--- config.mk ---
export PLATFORM = asap7
export DESIGN_NAME = spi_cmd_deframer
export DESIGN_NICKNAME = d
export VERILOG_FILES = /design/src/rtl/spi_cmd_deframer.sv
export SDC_FILE = /design/constraint.sdc
export NUM_CORES = 1
export LEC_CHECK = 0
export BUFFER_PORTS_ARGS = -buffer_cell BUFx4_ASAP7_75t_R
export CORE_MARGIN = 1.2
export CORE_UTILIZATION = 46
export CORNER = TC
export CTS_BUF_LIST = BUFx16f_ASAP7_75t_R
export DETAILED_ROUTE_END_ITERATION = 8
export GPL_TIMING_DRIVEN = 0
export HOLD_SLACK_MARGIN = 15.0
export PLACE_DENSITY = 0.68
export SKIP_CTS_REPAIR_TIMING = 1
export SLEW_MARGIN = 10
export SYNTH_ARGS = -nofsm -noshare
export SYNTH_HDL_FRONTEND = slang
export SYNTH_SLANG_ARGS = --single-unit
--- constraint.sdc ---
# times in ps, capacitances in fF
create_clock -name clk -period 259 [get_ports clk]
set_input_delay 12.95 -clock clk [delete_from_list [all_inputs] [get_ports clk]]
set_output_delay 12.95 -clock clk [all_outputs]
set_load 1 [all_outputs]
--- src/rtl/spi_cmd_deframer.sv ---
// -----------------------------------------------------------------------------
// spi_cmd_deframer
//
// Deserialises fixed-width command frames arriving on the cs-gated MOSI line
// into ALU operands (op_code, a, b), presents them with a valid/ack handshake,
// and returns the previous ALU result serially on MISO during the next frame.
//
// Frame layout (MSB first): [9:8] op_code, [7:4] a, [3:0] b.
//
// Optional build macro SPI_CMD_PARITY_EN: each frame carries one extra trailing
// bit of even parity over the command bits. A parity mismatch drops the frame
// and pulses frame_err on the parity-bit edge.
//
// Ports:
//   clk        design clock, all inputs sampled on its rising edge
//   rst        asynchronous reset, active-high
//   cs         chip select, active-low
//   mosi       serial command data in, MSB first
//   result     ALU result returned on miso, sampled at frame start
//   miso       serial result out, MSB first (registered)
//   a, b       decoded operands
//   op_code    decoded ALU operation
//   cmd_valid  command registers hold an unconsumed command
//   cmd_ack    consumer accepts the current command
//   busy       a frame is in progress
//   frame_err  one-cycle pulse on an aborted or bad frame
//   overrun    sticky: a completed frame was dropped because cmd_valid was set
// -----------------------------------------------------------------------------
module spi_cmd_deframer #(
   parameter int FRAME_W = 10,
   parameter int RES_W   = 5
) (
   input  logic             clk,
   input  logic             rst,
   input  logic             cs,
   input  logic             mosi,
   input  logic [RES_W-1:0] result,
   output logic             miso,
   output logic [3:0]       a,
   output logic [3:0]       b,
   output logic [1:0]       op_code,
   output logic             cmd_valid,
   input  logic             cmd_ack,
   output logic             busy,
   output logic             frame_err,
   output logic             overrun
);

`ifdef SPI_CMD_PARITY_EN
   localparam int LEN = FRAME_W + 1;
`else
   localparam int LEN = FRAME_W;
`endif
   localparam int CNT_W = $clog2(LEN + 1);

   typedef enum logic [1:0] {IDLE, SHIFT, HOLD} state_t;

   state_t             state;
   state_t             state_nxt;
   logic [CNT_W-1:0]   bit_cnt;
   logic [LEN-1:0]     rx_sr;
   logic [RES_W-1:0]   tx_sr;

   logic [LEN-1:0]     frame_bits;   // shift register with the current bit appended
   logic [FRAME_W-1:0] cmd_bits;
   logic               last_bit;
   logic               frame_done;
   logic               abort;
   logic               par_fail;
   logic               frame_ok;
   logic               load_cmd;
   logic               flag_overrun;

   // State register
   always_ff @(posedge clk or posedge rst) begin
      if (rst) state <= IDLE;
      else     state <= state_nxt;
   end

   // Next-state and frame-event decode
   always_comb begin
      state_nxt  = state;
      frame_done = 1'b0;
      abort      = 1'b0;
      frame_bits = {rx_sr[LEN-2:0], mosi};
      cmd_bits   = frame_bits[LEN-1 -: FRAME_W];
      last_bit   = (bit_cnt == CNT_W'(LEN - 1));

      case (state)
         IDLE: begin
            if (!cs) state_nxt = SHIFT;
         end
         SHIFT: begin
            if (cs) begin
               abort     = 1'b1;
               state_nxt = IDLE;
            end else if (last_bit) begin
               frame_done = 1'b1;
               state_nxt  = HOLD;
            end
         end
         HOLD: begin
            if (cs) state_nxt = IDLE;
         end
         default: state_nxt = IDLE;
      endcase

`ifdef SPI_CMD_PARITY_EN
      // Even parity: the trailing bit must equal the XOR of the command bits.
      par_fail = frame_done && (frame_bits[0] != ^cmd_bits);
`else
      par_fail = 1'b0;
`endif
      frame_ok = frame_done && !par_fail;
      // An ack on the completion edge frees the slot for the new command.
      load_cmd     = frame_ok && (!cmd_valid || cmd_ack);
      flag_overrun = frame_ok && cmd_valid && !cmd_ack;
   end

   assign busy = (state != IDLE);

   // Shift registers, miso, command registers and flags
   always_ff @(posedge clk or posedge rst) begin
      if (rst) begin
         bit_cnt   <= '0;
         rx_sr     <= '0;
         tx_sr     <= '0;
         miso      <= 1'b0;
         a         <= '0;
         b         <= '0;
         op_code   <= '0;
         cmd_valid <= 1'b0;
         frame_err <= 1'b0;
         overrun   <= 1'b0;
      end else begin
         frame_err <= abort | par_fail;

         case (state)
            IDLE: begin
               if (!cs) begin
                  // First bit: result MSB goes out immediately, the rest queue up.
                  rx_sr   <= {{(LEN-1){1'b0}}, mosi};
                  bit_cnt <= CNT_W'(1);
                  miso    <= result[RES_W-1];
                  tx_sr   <= result << 1;
               end else begin
                  miso <= 1'b0;
               end
            end
            SHIFT: begin
               if (cs) begin
                  rx_sr   <= '0;
                  bit_cnt <= '0;
                  tx_sr   <= '0;
                  miso    <= 1'b0;
               end else begin
                  rx_sr   <= frame_bits;
                  bit_cnt <= bit_cnt + CNT_W'(1);
                  miso    <= tx_sr[RES_W-1];
                  tx_sr   <= tx_sr << 1;
               end
            end
            HOLD: begin
               miso  <= 1'b0;
               tx_sr <= '0;
               if (cs) bit_cnt <= '0;
            end
            default: begin
               miso <= 1'b0;
            end
         endcase

         if (load_cmd) begin
            op_code   <= cmd_bits[FRAME_W-1 -: 2];
            a         <= cmd_bits[7:4];
            b         <= cmd_bits[3:0];
            cmd_valid <= 1'b1;
         end else if (cmd_ack) begin
            cmd_valid <= 1'b0;
         end

         if (flag_overrun) overrun <= 1'b1;
      end
   end

endmodule

==> flow_summary.toml <==
[synth]
netlist_top_cells_area = "DFFASRHQNx1, AOI21x1, OAI22x1, INVx1, AND4x1"
ys_types = 27
avgSynthCellArea_sq_um = 0.1598
synth_warnings = 1
synth_area_leader_cell = "DFFASRHQNx1"
synth-seq-cells = 33
yosys.area.top_type_share = 0.5437
yosysSeqAreaShare = 0.5437
synthesis.area_sq_um = 23.01
netlist_instances = 144

[setup_path]
endpoint_kind = "flop"
slowest_delay_ps = 74
startpoint_type = "flop"
cp_max_fo = 10
critPathKind = "reg -> reg"
worstPathArrival_ps = 251
required_ps = 276
slowest_stage = "DFFASRHQNx1"
cp_cell_sequence = "INVx2, AND5x2, NAND3x1, AOI21x1"

[drt]
antenna_left = 0
route.detailed.drc = 0
drt_first_pass_iters = 3
wl_m4_um = 24
m3_length_um = 191
wl_um = 383
vias = 1513
top_layer_used = "M5"
wl_m2_um = 151
wire_per_inst_um = 1.445
viasPerCell = 5.709
drt_first_iter_violations = 31

[floorplan]
core_sq_um = 47.39
rows = 25
pin_count = 25
die_area_sq_um = 89.72
dieWidth_um = 9.472
die_h_um = 9.472
start_util = 0.4855

[sta]
skew_ps = 2.360
setup_viol = 0
tns_ps = 0
rsz0062_at_grt = "no"
clock.fmax_mhz = 4271
slew_violations = 0
fin_crit_sh = 0.9040
hold_viol = 0
tightest_slew_ps = 110.8
worst_slack_ps = 24.85
relSlewSlack = 0.6538
fin_crit_ps = 234.1

[status]
status = "complete, no violations"

[cts]
insertion_delay_ps = 39
htree_levels = 2
cts_buffer_depth = 2
root_buffer = "BUFx16f"
clock_sinks = 33
cts_made_buffers = 5
clkTransAtPathRegs_ps = 9
tritoncts = "built"

[placed_design]
routabilityCongestion = 0.4985
place_area_sq_um = 28.31
pre_cts_ws_ps = 22.74
io_buffers = 24
hpwl_um = 294.6

[layout]
diodes = 0
layout_common_cells = "DFFASRHQNx1, TIEHIx1, INVx1"
final_util = 0.6486
final_layout_size_suffix_gt1_frac = 0.2698
stdcell_area_sq_um = 30.73
nets = 224
syn2layout_area_growth_pct = 33.59

[grt]
grt_pass1_vias = 1402
grt_pass1_wl_um = 646
track_usage = 0.05679
grt-ovfl-total = 0
grt_max_degree = 34

[power_and_ir_drop]
total_leakage_power_nw = 23.11
powerDensity_nw_per_um2 = 13700
vdd_drop_max_v = 0.006394

[min_path]
hold_path.class = "in -> reg"

[job]
maxCapViolations = 0
state kept, by name, indices dropped and copies added, names as in the netlist:
signal     flops
tx_sr          4
state          2
rx_sr          9
overrun        1
frame_err      1
cmd_valid      1
op_code        2
bit_cnt        4
a              4
b              4
miso           1
final timing paths:
check / startpoint / endpoint / slack, ps / cells after the start
min reg2reg: overrun$_DFFE_PP0P_ / overrun$_DFFE_PP0P_ / 57 / 1
min in group asynchronous: rst / overrun$_DFFE_PP0P_ / 24 / 3
max in group asynchronous: rst / rx_sr[7]$_DFFE_PP0P_ / 138 / 5
max: bit_cnt[0]$_DFFE_PP0P_ / a[1]$_DFFE_PP0P_ / 25 / 4
max reg2reg: bit_cnt[0]$_DFFE_PP0P_ / a[1]$_DFFE_PP0P_ / 25 / 4
min: result[0] / tx_sr[1]$_DFFE_PP0P_ / 19 / 4
critical path: cells and delay by family, from the launching register on:
kind                   cells  cell delay (ps)
DFF                        1               74
and+or+nand+nor            2               91
buffers and inverters      1               23
AOI/OAI and AO/OA          1               22
final cells by class:
type	count	area, sq um
Clock inverter	3	0.1604
Buffer	5	0.5249
Multi-Input combinational cell	79	8.763
Clock buffer	5	1.604
Tap cell	50	1.458
Sequential cell	33	12.51
Fill cell	257	16.65
Timing Repair Buffer	31	3.106
Tie cell	33	1.443
Inverter	26	1.166
logic make-up after synthesis:
group / Yosys count / synth area share
AND/OR/NAND/NOR: 40 / 0.1755
AO/OA/AOI/OAI: 38 / 0.1984
flip-flops: 33 / 0.5437
buffers and inverters: 31 / 0.07351
XOR/XNOR: 1 / 0.006971
other: 1 / 0.001901
power by group:
part           total, mW  internal, mW  switching, mW
Clock              0.198         0.135         0.0621
Combinational     0.0738        0.0396         0.0341
Sequential         0.150         0.136         0.0138
metal layers:
layer,global-route usage,vias up
M3,0.1108,63
M4,0.02115,16
M2,0.1241,841
M7,0,-
M1,-,593
M6,0,0
M5,0.02200,0
cells in the mapped netlist, drive strengths merged:
cell,n
OA21,1
OAI21,3
INV,26
OR2,2
OA211,2
TIEHI,1
AND3,2
NOR2,3
NAND3,1
AND2,5
AND5,1
OR3,5
NAND2,11
AND4,10
AOI211,1
AO21,6
AO32,3
BUF,5
AOI21,13
DFFASRHQN,33
XNOR2,1
OAI22,9
per-stage QoR:
stage / power (mW) / instances / hold slack [ps]
final: 0.4210 / 265 / 19.19
after global placement: 0.2219 / 250 / 35.13
after global routing: 0.4349 / 265 / 20.14
after detailed placement: 0.2239 / 250 / 35.49
after floorplan: 0.1929 / 176 / 7.564
after CTS: 0.4224 / 258 / -6.877
No activity file was read; power rests on OpenSTA's default activity.
